==> src/rtl/counter_seq_ctrl.sv <==
// Sequencing controller for the binary up-counter: start/pause/clear control,
// programmable terminal count, clock prescaler, one-shot or auto-reload runs.
module counter_seq_ctrl #(
  parameter int WIDTH   = 4,
  parameter int PRESC_W = 4
) (
  input  logic               clock,
  input  logic               reset_n,
  input  logic               start,
  input  logic               pause,
  input  logic               clear,
  input  logic               mode_auto,
  input  logic [WIDTH-1:0]   period,
  input  logic [PRESC_W-1:0] prescale,
  output logic [WIDTH-1:0]   counter,
  output logic               upper,
  output logic               done,
  output logic               busy,
  output logic [1:0]         state
);

  typedef enum logic [1:0] {
    IDLE   = 2'b00,
    RUN    = 2'b01,
    PAUSED = 2'b10,
    DONE   = 2'b11
  } state_t;

  state_t             st, st_n;
  logic [WIDTH-1:0]   cnt_n;
  logic [PRESC_W-1:0] pcnt, pcnt_n;
  logic [WIDTH-1:0]   lat_period, lat_period_n;
  logic [PRESC_W-1:0] lat_presc, lat_presc_n;
  logic               lat_auto, lat_auto_n;
  logic               done_n;

  always_ff @(posedge clock or negedge reset_n) begin
    if (!reset_n) begin
      st         <= IDLE;
      counter    <= '0;
      pcnt       <= '0;
      lat_period <= '0;
      lat_presc  <= '0;
      lat_auto   <= 1'b0;
      done       <= 1'b0;
    end else begin
      st         <= st_n;
      counter    <= cnt_n;
      pcnt       <= pcnt_n;
      lat_period <= lat_period_n;
      lat_presc  <= lat_presc_n;
      lat_auto   <= lat_auto_n;
      done       <= done_n;
    end
  end

  // Priority: clear > start > pause > count step.
  always_comb begin
    st_n         = st;
    cnt_n        = counter;
    pcnt_n       = pcnt;
    lat_period_n = lat_period;
    lat_presc_n  = lat_presc;
    lat_auto_n   = lat_auto;
    done_n       = 1'b0;
    if (clear) begin
      st_n   = IDLE;
      cnt_n  = '0;
      pcnt_n = '0;
    end else if (start && (st == IDLE || st == DONE)) begin
      lat_period_n = period;
      lat_presc_n  = prescale;
      lat_auto_n   = mode_auto;
      cnt_n        = '0;
      pcnt_n       = '0;
      st_n         = RUN;
    end else begin
      case (st)
        RUN: begin
          if (pause) begin
            st_n = PAUSED;
          end else if (pcnt == lat_presc) begin
            pcnt_n = '0;
            if (counter == lat_period) begin
              done_n = 1'b1;
              if (lat_auto) cnt_n = '0;
              else          st_n  = DONE;
            end else begin
              cnt_n = counter + 1'b1;
            end
          end else begin
            pcnt_n = pcnt + 1'b1;
          end
        end
        // Prescaler keeps its frozen phase across a pause.
        PAUSED: if (!pause) st_n = RUN;
        default: ;
      endcase
    end
  end

  assign upper = counter[WIDTH-1];
  assign busy  = (st == RUN) || (st == PAUSED);
  assign state = st;

endmodule

==> config.mk <==
export PLATFORM = ihp-sg13g2
export DESIGN_NAME = counter_seq_ctrl
export DESIGN_NICKNAME = d
export VERILOG_FILES = /design/src/rtl/counter_seq_ctrl.sv
export SDC_FILE = /design/constraint.sdc
export NUM_CORES = 1
export LEC_CHECK = 0
export ABC_AREA = 1
export BUFFER_PORTS_ARGS = -buffer_cell sg13g2_buf_1
export CAP_MARGIN = 20
export CORE_AREA = 22 22 85 88
export CTS_BUF_LIST = sg13g2_buf_4 sg13g2_buf_8
export DETAILED_ROUTE_END_ITERATION = 6
export DIE_AREA = 0 0 107 110
export MAX_ROUTING_LAYER = Metal4
export PLACE_DENSITY = 0.83
export SETUP_SLACK_MARGIN = 0.02
export SYNTH_ARGS = -nofsm -noshare
export SYNTH_HDL_FRONTEND = slang
export SYNTH_SLANG_ARGS = --single-unit
==> constraint.sdc <==
create_clock -name clock -period 0.8 [get_ports clock]
set_input_delay 0.12 -clock clock [delete_from_list [all_inputs] [get_ports clock]]
set_output_delay 0.12 -clock clock [all_outputs]
set_load 0.02 [all_outputs]
======== Word level (Yosys, flattened, before mapping) ========
Index checks and enable logic that the tools add are counted.
cells by class
  order comparisons ....................... 0
  reductions and logical operators ........ 11
  multiplexer cells ....................... 26
  add/sub/neg operators ................... 2
  bitwise operators ....................... 1
  $mul .................................... 0
  equal/unequal tests ..................... 11
  shift operators ......................... 0
  div/mod/pow operators ................... 0
operators by type and width
  kind                   number
  $mux W4                12
  $ne A5 B5 Y1 const B   3
  $mux W2                7
  $add A4 B1 Y4 const B  2
  $eq A4 B4 Y1           2
  $ne A4 B4 Y1 const B   2
  $mux W1                6
  $reduce_bool A3 Y1     2
  $reduce_and A5 Y1      1
  $eq A2 B2 Y1 const B   2
  $pmux W2 S2            1
  $reduce_and A2 Y1      2
  $reduce_and A4 Y1      1
  $reduce_bool A4 Y1     1
  $ne A3 B1 Y1 const B   1
  $eq A2 B1 Y1 const B   1
  $logic_not A2 Y1       1
  $logic_or A1 B1 Y1     2
  $logic_and A1 B1 Y1    1
  $not A1 Y1             1
storage, ports and cells
  output and inout port bits .............. 9
  memory bits (writable) .................. 0
  register bits after elaboration ......... 20
  memory bits (read-only) ................. 0
  bits in latches ......................... 0
  memories kept ........................... 0
  input port bits ......................... 14

======== Longest topological paths before layout ========
Gate-level depths: netlist (run 1).
  depth in word-level cells ............... 7
  depth in mapped cells ................... 8

======== Worst setup path before layout (run 1) ========
OpenSTA, ideal clock, no wires.
  path type ............................... flip-flop to flip-flop
  start point ............................. reg st[1], in the netlist state[1]
  end point ............................... reg lat_period[0]
  arrival ................................. 0.854 ns
  library setup time ...................... 0.122 ns
  setup slack ............................. -0.176 ns
  path buffers ............................ 1
  clock period less this slack ............ 0.976 ns
  cell stages (with the launch flop) ...... 6
  cell sequence ........................... dfrbpq_1 xnor2_1 nand2_2 nor2_1 buf_4 mux2_1
between the ends
  word-level cells in the longest chain between the ends .. 4
  elaborated cells on any way between the ends .. 5
RTL lines
  what                                              RTL line  source
  start: declaration                                29        state_t st, st_n;
  start signal: assignment                          47        st <= st_n;
  $eq A2 B2 Y1 or $logic_not A2 Y1 (tied branches)  70        end else if (start && (st == IDLE || st == DONE)) begin
  $logic_or A1 B1 Y1 *                              70
  $logic_and A1 B1 Y1 *                             70
  $reduce_and A2 Y1 (no source line) *              --
  end signal: assignment                            50        lat_period <= lat_period_n;
  end: declaration                                  32        logic [WIDTH-1:0] lat_period, lat_period_n;
Every way passes the cells marked *; elsewhere a longest branch is shown, timed or not.
A chain may end at the register's enable or synchronous reset.

======== Final worst setup path (run 1) ========
  start point ............................. reg counter[1]
  end point ............................... reg counter[0]
between the ends
  word-level cells in the longest chain between the ends .. 7
  elaborated cells on any way between the ends .. 9
RTL lines
  what                      RTL line  source
  start: declaration        15        output logic [WIDTH-1:0] counter,
  start signal: assignment  48        counter <= cnt_n;
  $eq A4 B4 Y1 *            84        if (counter == lat_period) begin
  $mux W4                   84
  $mux W4                   82        end else if (pcnt == lat_presc) begin
  $mux W4                   80        if (pause) begin
  $mux W4                   78        case (st)
  $mux W4                   70
  $mux W4                   66        if (clear) begin
Every way passes the cells marked *; elsewhere a longest branch is shown, timed or not. The select of a mux whose other input is x is not followed.

==> results.yml, run 1 <==
floorplanning:
  tapCellCount: 0
  floorplan.core_area_um2: 4040
  die_area_um2: 11800
  placement_rows: 17
  die_x_um: 107
  io_pins: 23
  die_h_um: 110
  start_util: 0.483
power_and_ir_drop:
  switching_power_uw: 1230
  clockPowerShare: 0.113
  p_per_area_nw_per_um2: 1540
  switching_share: 0.289
  seq_power_share: 0.464
  internal-power_uw: 3030
  combPwrFrac: 0.423
  peakVddDrop_v: 0.0122
  p_leak_uw: 0.0960
setup_path:
  crit_start: "counter[1]$_DFFE_PN0P_"
  arrival_ps: 1090
  critPathCaptureType: "flop"
  start_kind: "flop"
  crit_buf_inv: 2
  required_ps: 870
  worst_path_most_repeated_cell: "nor2_1"
  cpMaxStageDelayCell: "dfrbpq_1"
  crit_fanout: 4
  cp_cell_sequence: "xnor2_1, nand2_1, buf_1, o21ai_1, buf_2, nor2_1, nor2_1, a21oi_1"
  slowest_delay_ps: 210
  critPathKind: "reg -> reg"
  crit_family: "simple AND/OR/NAND/NOR gates"
  r2r_start: "counter[1]$_DFFE_PN0P_"
yosys:
  synth_area_per_cell_um2: 16.4
  yosysSeqAreaShare: 0.502
  netlist-cell-type-count: 22
  ys_ff_latch: 20
  synth.area.mux_share: 0.0744
  yosysWarnings: 1
  yosys.area_share.xor_xnor: 0.0967
  synth-compound-area-share: 0.0558
  synth_comb_area_leader: "simple AND/OR/NAND/NOR gates"
  syn-cell-area_um2: 1950
  syn_inst: 119
  yosys.area_share.simple: 0.218
  synth_nets: 133
timing:
  finalCriticalPeriod_ps: 1020
  fmax_ghz: 0.985
  finalSetupViolCount: 21
  fin_tns_setup_ps: -2910
  maxSlewHeadroom: 0.927
  drv_fanout: 0
  hold_viol_final: 0
  worstMarginPinSlew_ps: 183
  fin_worst_skew_ps: 3.81
  report.final.slew_viol_count: 0
  fin_crit_sh: 1.27
  rsz0062_at_grt: "yes"
  fin_ws_ps: -215
global_route:
  grt_overflow_total: 0
  gr-usage-metal2: 0.163
  globalRoutemetal4Util: 0.00204
  antenna_found_initial: 0
  use_metal3: 0.0682
  grt.busiest_layer: "Metal2"
  track_usage: 0.0769
  grt_max_degree: 8
  grt_pass1_wl_mm: 6.76
  grt_pass1_vias: 1040
flow_run:
  drv_cap: 0
clock_network:
  clock-root-buffer: "buf_4"
  htree_levels: 2
  cts_tree: "done"
  numClockSinks: 20
  cts.path.max_buffers: 2
  clk_pin_slew_ps: 40
  cts_made_buffers: 5
  insertion_delay_ps: 190
outcome:
  violations: "setup timing"
  status: "finished, violations left"
route:
  first_iter_violations: 113
  drt-metal2-wl_mm: 2.66
  vias: 1052
  routedWlPerCell_um: 23.5
  routed_wl_mm: 4.61
  via_per_inst: 5.37
  ant_nets: 0
  wl_metal3_mm: 1.65
  drtPass1Iterations: 4
  dr_wl_metal4_um: 296
  drc: 0
min_path:
  hold_path_class: "in -> reg"
  hp-start: "mode_auto"
layout:
  drive_above_1_share: 0.321
  fin_cells: 196
  insertedDiodeCount: 0
  layout_commonest_cell: "buf_1"
  mostFrequentLayoutCells: "48 x buf_1, 15 x buf_2, 14 x dfrbpq_1"
  final_util: 0.687
  stdcell_area_um2: 2770
  nets: 209
  syn_to_final_growth_pct: 42.2
placed_design:
  dp_hpwl_mm: 3.30
  post-place-ws_ps: -181
  placed_area_um2: 2430
  gp_congestion: 0.620
  place_inst: 181
  port_buffers: 22
-- worst register-to-register path: stages (launching register included) --
cell      delay, ps
dfrbpq_1        210
xnor2_1         120
nand2_1         110
buf_1            90
o21ai_1          80
buf_2           110
nor2_1           50
nor2_1           80
a21oi_1          50
-- cells in the mapped netlist --
library cell	instances	area share
and3_1	1	0.0065
buf_4	1	0.0074
xor2_1	4	0.030
nor2_2	1	0.0056
nor3_2	1	0.0084
buf_1	1	0.0037
nand3_1	1	0.0047
nor2_1	15	0.056
nand2_2	4	0.022
a21oi_1	6	0.028
nor2b_1	1	0.0047
nand2_1	18	0.067
mux2_1	8	0.074
inv_4	1	0.0056
nand4_1	3	0.017
dfrbpq_1	20	0.50
nor2b_2	1	0.0065
nor3_1	3	0.014
xnor2_1	9	0.067
nor4_1	1	0.0056
inv_1	13	0.036
o21ai_1	6	0.028
-- power groups by stage --
stage	sequential (µW)	combinational, µW	clock, µW
3_3_place_gp	1970	1290	0
4_1_cts	1970	1660	484
6_report	1980	1800	480
3_5_place_dp	1980	1360	0
2_1_floorplan	2040	744	0
5_1_grt	2010	1950	527
-- area by class of cell --
| cell class | count | area [µm²] |
|---|---|---|
| multi-input combinational | 83 | 940 |
| fill | 209 | 1270 |
| clock buffer | 5 | 72.6 |
| timing repair buffer | 71 | 664 |
| clock inverter | 3 | 16.3 |
| inverter | 14 | 90.7 |
| sequential | 20 | 991 |
-- worst paths after layout --
path | endpoint | depth (start not counted) | slack, ps
min in group asynchronous | pcnt[0]$_DFFE_PN0P_ | 1 | 240
min reg2reg | lat_period[3]$_DFFE_PN0P_ | 1 | 340
max in group asynchronous | counter[2]$_DFFE_PN0P_ | 2 | 380
min | lat_auto$_DFFE_PN0P_ | 3 | 110
max | counter[0]$_DFFE_PN0P_ | 8 | -220
max reg2reg | counter[0]$_DFFE_PN0P_ | 8 | -220
-- sequential cells by signal, summed over array words and instances, names as in the netlist --
signal      cells
counter         4
lat_period      4
lat_presc       4
pcnt            4
state           2
done            1
lat_auto        1
-- per-stage QoR --
| stage | hold WS (ps) | power (µW) |
|---|---|---|
| after CTS | 95.2 | 4110 |
| after global routing | 107 | 4480 |
| after floorplan | 181 | 2780 |
| after detailed placement | 301 | 3340 |
| after global placement | 285 | 3250 |
| final | 114 | 4260 |
-- repair_timing --
item	CTS	global route
hold buffers	0	0
gates resized for setup	29	13
setup endpoints to repair	26	26
endpoints found under the hold margin	0	0
setup buffers	5	4
pin swaps	11	9
-- cell families (layout without fill, tap and decap cells) --
group                  after synthesis  in the layout
flip-flops                          20             20
buffers and inverters               16             93
AO/OA/AOI/OAI                       12             12
AND/OR/NAND/NOR                     50             50
multiplexers                         8              8
XOR/XNOR                            13             13
-- per-layer routing --
| layer | vias to the layer above | part of all wire |
|---|---|---|
| Metal1 | 551 | - |
| Metal4 | 0 | 0.064 |
| Metal5 | - | 0 |
| Metal3 | 42 | 0.36 |
| Metal2 | 459 | 0.58 |
Note: power is estimated with default switching activity, not from simulation.
==> run 2: changes to the inputs <==
SKIP_LAST_GASP = 1   (was default)
==> run 2 against run 1 <==
The run still ends with setup timing unresolved. Power about the same. Clock skew is essentially flat. Clock power about the same. Flip-flop and latch count unchanged. Largest cell class unchanged. Wire length fell by 1.7%. Maximum frequency is 3.7% higher. Cell area fell by 0.52%. Register-to-register slack better by 40 ps. Critical path depth up 1. Count of clock-buffer cells in the layout did not move. Sequential power barely moved. Combinational power about the same.
==> results.yml, run 2 (synthesized netlist as in run 1, its figures left out) <==
outcome:
  status: "finished, violations left"
  violations: "setup timing"
clock_network:
  htree_levels: 2
  insertion_delay_ps: 190
  cts.path.max_buffers: 2
  clk_pin_slew_ps: 40
  clock-root-buffer: "buf_4"
  cts_made_buffers: 5
  numClockSinks: 20
  cts_hold_buf: 0
  cts_tree: "done"
min_path:
  hold_path_class: "in -> reg"
  min_to: "lat_auto$_DFFE_PN0P_"
  hold_depth: 3
  hp-start: "mode_auto"
setup_path:
  critPathCaptureType: "flop"
  arrival_ps: 1050
  start_kind: "flop"
  required_ps: 870
  crit_fanout: 4
  reg2reg_to: "counter[0]$_DFFE_PN0P_"
  cpMaxStageDelayCell: "dfrbpq_2"
  r2r_cells: 9
  rrSetupSlack_ps: -180
  crit_family: "simple AND/OR/NAND/NOR gates"
  slowest_delay_ps: 190
  critPathKind: "reg -> reg"
  cp_cell_sequence: "xnor2_1, nand2_2, nand2_2, inv_4, o21ai_1, buf_2, nor2_1, nor2_1, a21oi_1"
  r2r_start: "state[1]$_DFFE_PN0P_"
  crit_buf_inv: 2
timing:
  finalSetupViolCount: 21
  report.final.slew_viol_count: 0
  hold_viol_final: 0
  worstMarginPinSlew_ps: 189
  drv_fanout: 0
  fin_tns_setup_ps: -2860
  maxSlewHeadroom: 0.925
  fmax_ghz: 1.02
  fin_crit_sh: 1.22
  fin_worst_skew_ps: 3.81
  finalCriticalPeriod_ps: 979
  fin_ws_ps: -179
  rsz0062_at_grt: "yes"
placed_design:
  port_buffers: 22
  dp_hpwl_mm: 3.30
  placed_area_um2: 2430
  post-place-ws_ps: -181
  gp_congestion: 0.620
layout:
  drive_above_1_share: 0.318
  final_util: 0.683
  nets: 208
  mostFrequentLayoutCells: "48 x buf_1, 15 x buf_2, 14 x dfrbpq_1"
  fillers: 203
  insertedDiodeCount: 0
  layout_commonest_cell: "buf_1"
  stdcell_area_um2: 2760
  syn_to_final_growth_pct: 41.5
global_route:
  grt_max_degree: 8
  grt_overflow_total: 0
  track_usage: 0.0769
  antenna_found_initial: 0
  grt_pass1_vias: 1040
  grt_pass1_wl_mm: 6.76
power_and_ir_drop:
  peakVddDrop_v: 0.0122
  seq_power_share: 0.465
  switching_share: 0.289
  internal-power_uw: 3030
  p_leak_uw: 0.0977
  p_per_area_nw_per_um2: 1540
  clockPowerShare: 0.112
  combPwrFrac: 0.423
  switching_power_uw: 1230
  total_power_uw: 4260
route:
  drc: 0
  via_per_inst: 5.47
  routed_wl_mm: 4.53
  ant_nets: 0
  drtPass1Iterations: 4
  routedWlPerCell_um: 23.2
  vias: 1067
  first_iter_violations: 92
floorplanning:
  floorplan.core_area_um2: 4040
  die_x_um: 107
  tapCellCount: 0
  die_area_um2: 11800
  start_util: 0.483
  die_h_um: 110
  placement_rows: 17
  io_pins: 23
flow_run:
  drv_cap: 0
## run 2: cell count changes in the layout (fill, tap and decap cells not counted)
cell     before  now
nand2_2      11   12
buf_4         6    5
nor2_2        7    6
nand2_1      11   10
nor2_1        9   10
## run 2: stage by stage
step / hold WS [ps] / std cells
floorplan: 181 / 119
global placement: 285 / 181
detailed placement: 301 / 181
CTS: 95.2 / 193
global route: 107 / 195
finish: 114 / 195
## run 2: what timing repair did
action,4_1_cts,5_1_grt
setup buffers,5,4
endpoints found under the setup margin,26,26
pin swaps,11,11
gates resized for setup,27,15
## run 2: area by class of cell
cell class	instances	area [µm²]	share of cell area
Multi-Input combinational cell	83	940	0.341
Inverter	14	90.7	0.0329
Timing Repair Buffer	70	650	0.235
Clock buffer	5	72.6	0.0263
Clock inverter	3	16.3	0.00592
Sequential cell	20	991	0.359
## run 2: how the worst max path moves through the flow
stage | startpoint | depth (start not counted) | end | slack, ps
after floorplan | state[1]$_DFFE_PN0P_ | 8 | state[1]$_DFFE_PN0P_ | -130
after global placement | lat_period[2]$_DFFE_PN0P_ | 7 | counter[0]$_DFFE_PN0P_ | -90
after detailed placement | state[1]$_DFFE_PN0P_ | 8 | counter[0]$_DFFE_PN0P_ | -180
after CTS | lat_period[1]$_DFFE_PN0P_ | 7 | counter[0]$_DFFE_PN0P_ | -180
after global routing | state[1]$_DFFE_PN0P_ | 9 | counter[0]$_DFFE_PN0P_ | -260
final | state[1]$_DFFE_PN0P_ | 9 | counter[0]$_DFFE_PN0P_ | -180
## run 2: per-layer routing
layer | share of wire | vias to the layer above | track usage | wire (µm)
Metal4 | 0.063 | 0 | 0.00204 | 286
Metal2 | 0.58 | 471 | 0.163 | 2630
Metal3 | 0.36 | 45 | 0.0682 | 1620
Metal5 | 0 | - | - | 0
Metal1 | - | 551 | - | -
## run 2: tightest hold or removal path, stage by stage
cell,delay (ps)
buf_1,60
nand2_2,40
o21ai_1,50
## run 2: power by group through the flow
stage	Combinational, µW	Sequential [µW]	Clock [µW]
6_report	1800	1980	478
5_1_grt	1950	2010	527
4_1_cts	1650	1970	484
3_5_place_dp	1360	1980	0
3_3_place_gp	1290	1970	0
2_1_floorplan	744	2040	0
==> run 3: changes to the inputs <==
PLACE_DENSITY = 0.8   (was 0.83)
==> run 3 against run 2 <==
The run still ends with setup timing unresolved. Wire length down 10%. Via count down 3.3%. Flip-flop and latch count unchanged. Sequential share of layout area down 0.56 points. Non-clock buffer count up 3. Critical endpoint is now counter[2]$_DFFE_PN0P_. Largest cell class unchanged. Largest power group unchanged. Highest routed layer unchanged.
==> results.yml, run 3 (synthesized netlist as in run 1, its figures left out) <==
outcome:
  status: "finished, violations left"
  violations: "setup timing"
timing:
  drv_fanout: 0
  rsz0062_at_grt: "yes"
  finalSetupViolCount: 22
  fin_worst_skew_ps: 6.13
  report.final.slew_viol_count: 0
  finalCriticalPeriod_ps: 1030
  fin_tns_setup_ps: -3760
  maxSlewHeadroom: 0.915
  hold_ws_ps: 108
  fmax_ghz: 0.973
  worstMarginPinSlew_ps: 214
  fin_crit_sh: 1.28
  fin_ws_ps: -228
  hold_viol_final: 0
clock_network:
  clk_pin_slew_ps: 40
  cts_tree: "done"
  insertion_delay_ps: 190
  clock-root-buffer: "buf_4"
  cts_made_buffers: 5
  cts_hold_buf: 0
  htree_levels: 2
  cts.path.max_buffers: 2
  numClockSinks: 20
setup_path:
  critPathCaptureType: "flop"
  reg2reg_to: "counter[2]$_DFFE_PN0P_"
  r2r_start: "state[1]$_DFFE_PN0P_"
  rrSetupSlack_ps: -230
  critPathKind: "reg -> reg"
  crit_fanout: 4
  arrival_ps: 1090
  r2r_cells: 9
  start_kind: "flop"
  required_ps: 860
layout:
  stdcell_area_um2: 2800
  fin_cells: 197
  insertedDiodeCount: 0
  syn_to_final_growth_pct: 43.7
  fillers: 202
  nets: 211
  layout_commonest_cell: "buf_1"
  mostFrequentLayoutCells: "52 x buf_1, 14 x dfrbpq_1, 13 x nand2_2, 13 x buf_2, 11 x nor2_2"
  drive_above_1_share: 0.340
placed_design:
  port_buffers: 22
  post-place-ws_ps: -158
  place_inst: 179
  dp_hpwl_mm: 2.98
  gp_congestion: 0.608
  placed_area_um2: 2410
flow_run:
  drv_cap: 0
power_and_ir_drop:
  p_leak_uw: 0.0968
  peakVddDrop_v: 0.0111
  p_per_area_nw_per_um2: 1570
route:
  first_iter_violations: 43
  via_per_inst: 5.24
  vias: 1032
  drc: 0
  drtPass1Iterations: 4
  routedWlPerCell_um: 20.7
  routed_wl_mm: 4.07
  ant_nets: 0
global_route:
  grt_pass1_wl_mm: 6.22
  grt_max_degree: 9
  grt_pass1_vias: 1040
  grt_overflow_total: 0
  antenna_found_initial: 0
  track_usage: 0.0682
floorplanning:
  floorplan.core_area_um2: 4040
  start_util: 0.483
  die_h_um: 110
  tapCellCount: 0
  placement_rows: 17
  die_area_um2: 11800
  io_pins: 23
  die_x_um: 107
min_path:
  hp-start: "mode_auto"
  hold_depth: 3
  hold_path_class: "in -> reg"
  min_to: "lat_auto$_DFFE_PN0P_"
run 3: metrics by stage:
stage                     utilization  power [µW]
final                           0.694        4410
after global routing            0.694        4660
after CTS                       0.639        3970
after detailed placement        0.597        3320
after global placement          0.597        3270
after floorplan                     -        2780
run 3: worst max-delay path: stages (launching register included):
cell and delay, ps:
dfrbpq_2 200, xnor2_1 120, nand2_2 70, nand2_2 110
inv_4 50, o21ai_1 80, buf_2 120, nor2_2 70
nand2_2 50, o21ai_1 40
run 3: layout make-up:
type	instances	area, µm²	share of cell area
Inverter	14	90.7	0.0324
Clock buffer	5	72.6	0.0259
Sequential cell	20	991	0.353
Clock inverter	2	10.9	0.00388
Timing Repair Buffer	73	684	0.244
Multi-Input combinational cell	83	954	0.340
run 3: how the worst max path moves through the flow:
stage | from | end | slack, ps
floorplan | state[1]$_DFFE_PN0P_ | state[1]$_DFFE_PN0P_ | -130
global placement | counter[2]$_DFFE_PN0P_ | counter[1]$_DFFE_PN0P_ | -100
detailed placement | state[1]$_DFFE_PN0P_ | state[1]$_DFFE_PN0P_ | -160
CTS | state[0]$_DFFE_PN0P_ | state[1]$_DFFE_PN0P_ | -170
global route | state[1]$_DFFE_PN0P_ | state[1]$_DFFE_PN0P_ | -280
finish | state[1]$_DFFE_PN0P_ | counter[2]$_DFFE_PN0P_ | -230
run 3: routing by layer:
| layer | wire length [µm] | up-vias | track usage |
|---|---|---|---|
| Metal1 | - | 553 | - |
| Metal2 | 2360 | 463 | 0.130 |
| Metal3 | 1620 | 16 | 0.0732 |
| Metal4 | 91 | 0 | 0 |
| Metal5 | 0 | - | - |
run 3: power breakdown:
| part | internal [µW] | total (µW) | switching, µW |
|---|---|---|---|
| logic | 1080 | 1960 | 883 |
| registers | 1840 | 1980 | 140 |
| clock network | 237 | 468 | 231 |
| total | 3160 | 4410 | 1250 |
run 3: what timing repair did:
item                                    in CTS  in global routing
gates resized for setup                     13                 36
setup buffers                                3                  8
pin swaps                                    7                 12
gates cloned                                 0                  0
endpoints found under the setup margin      24                 27
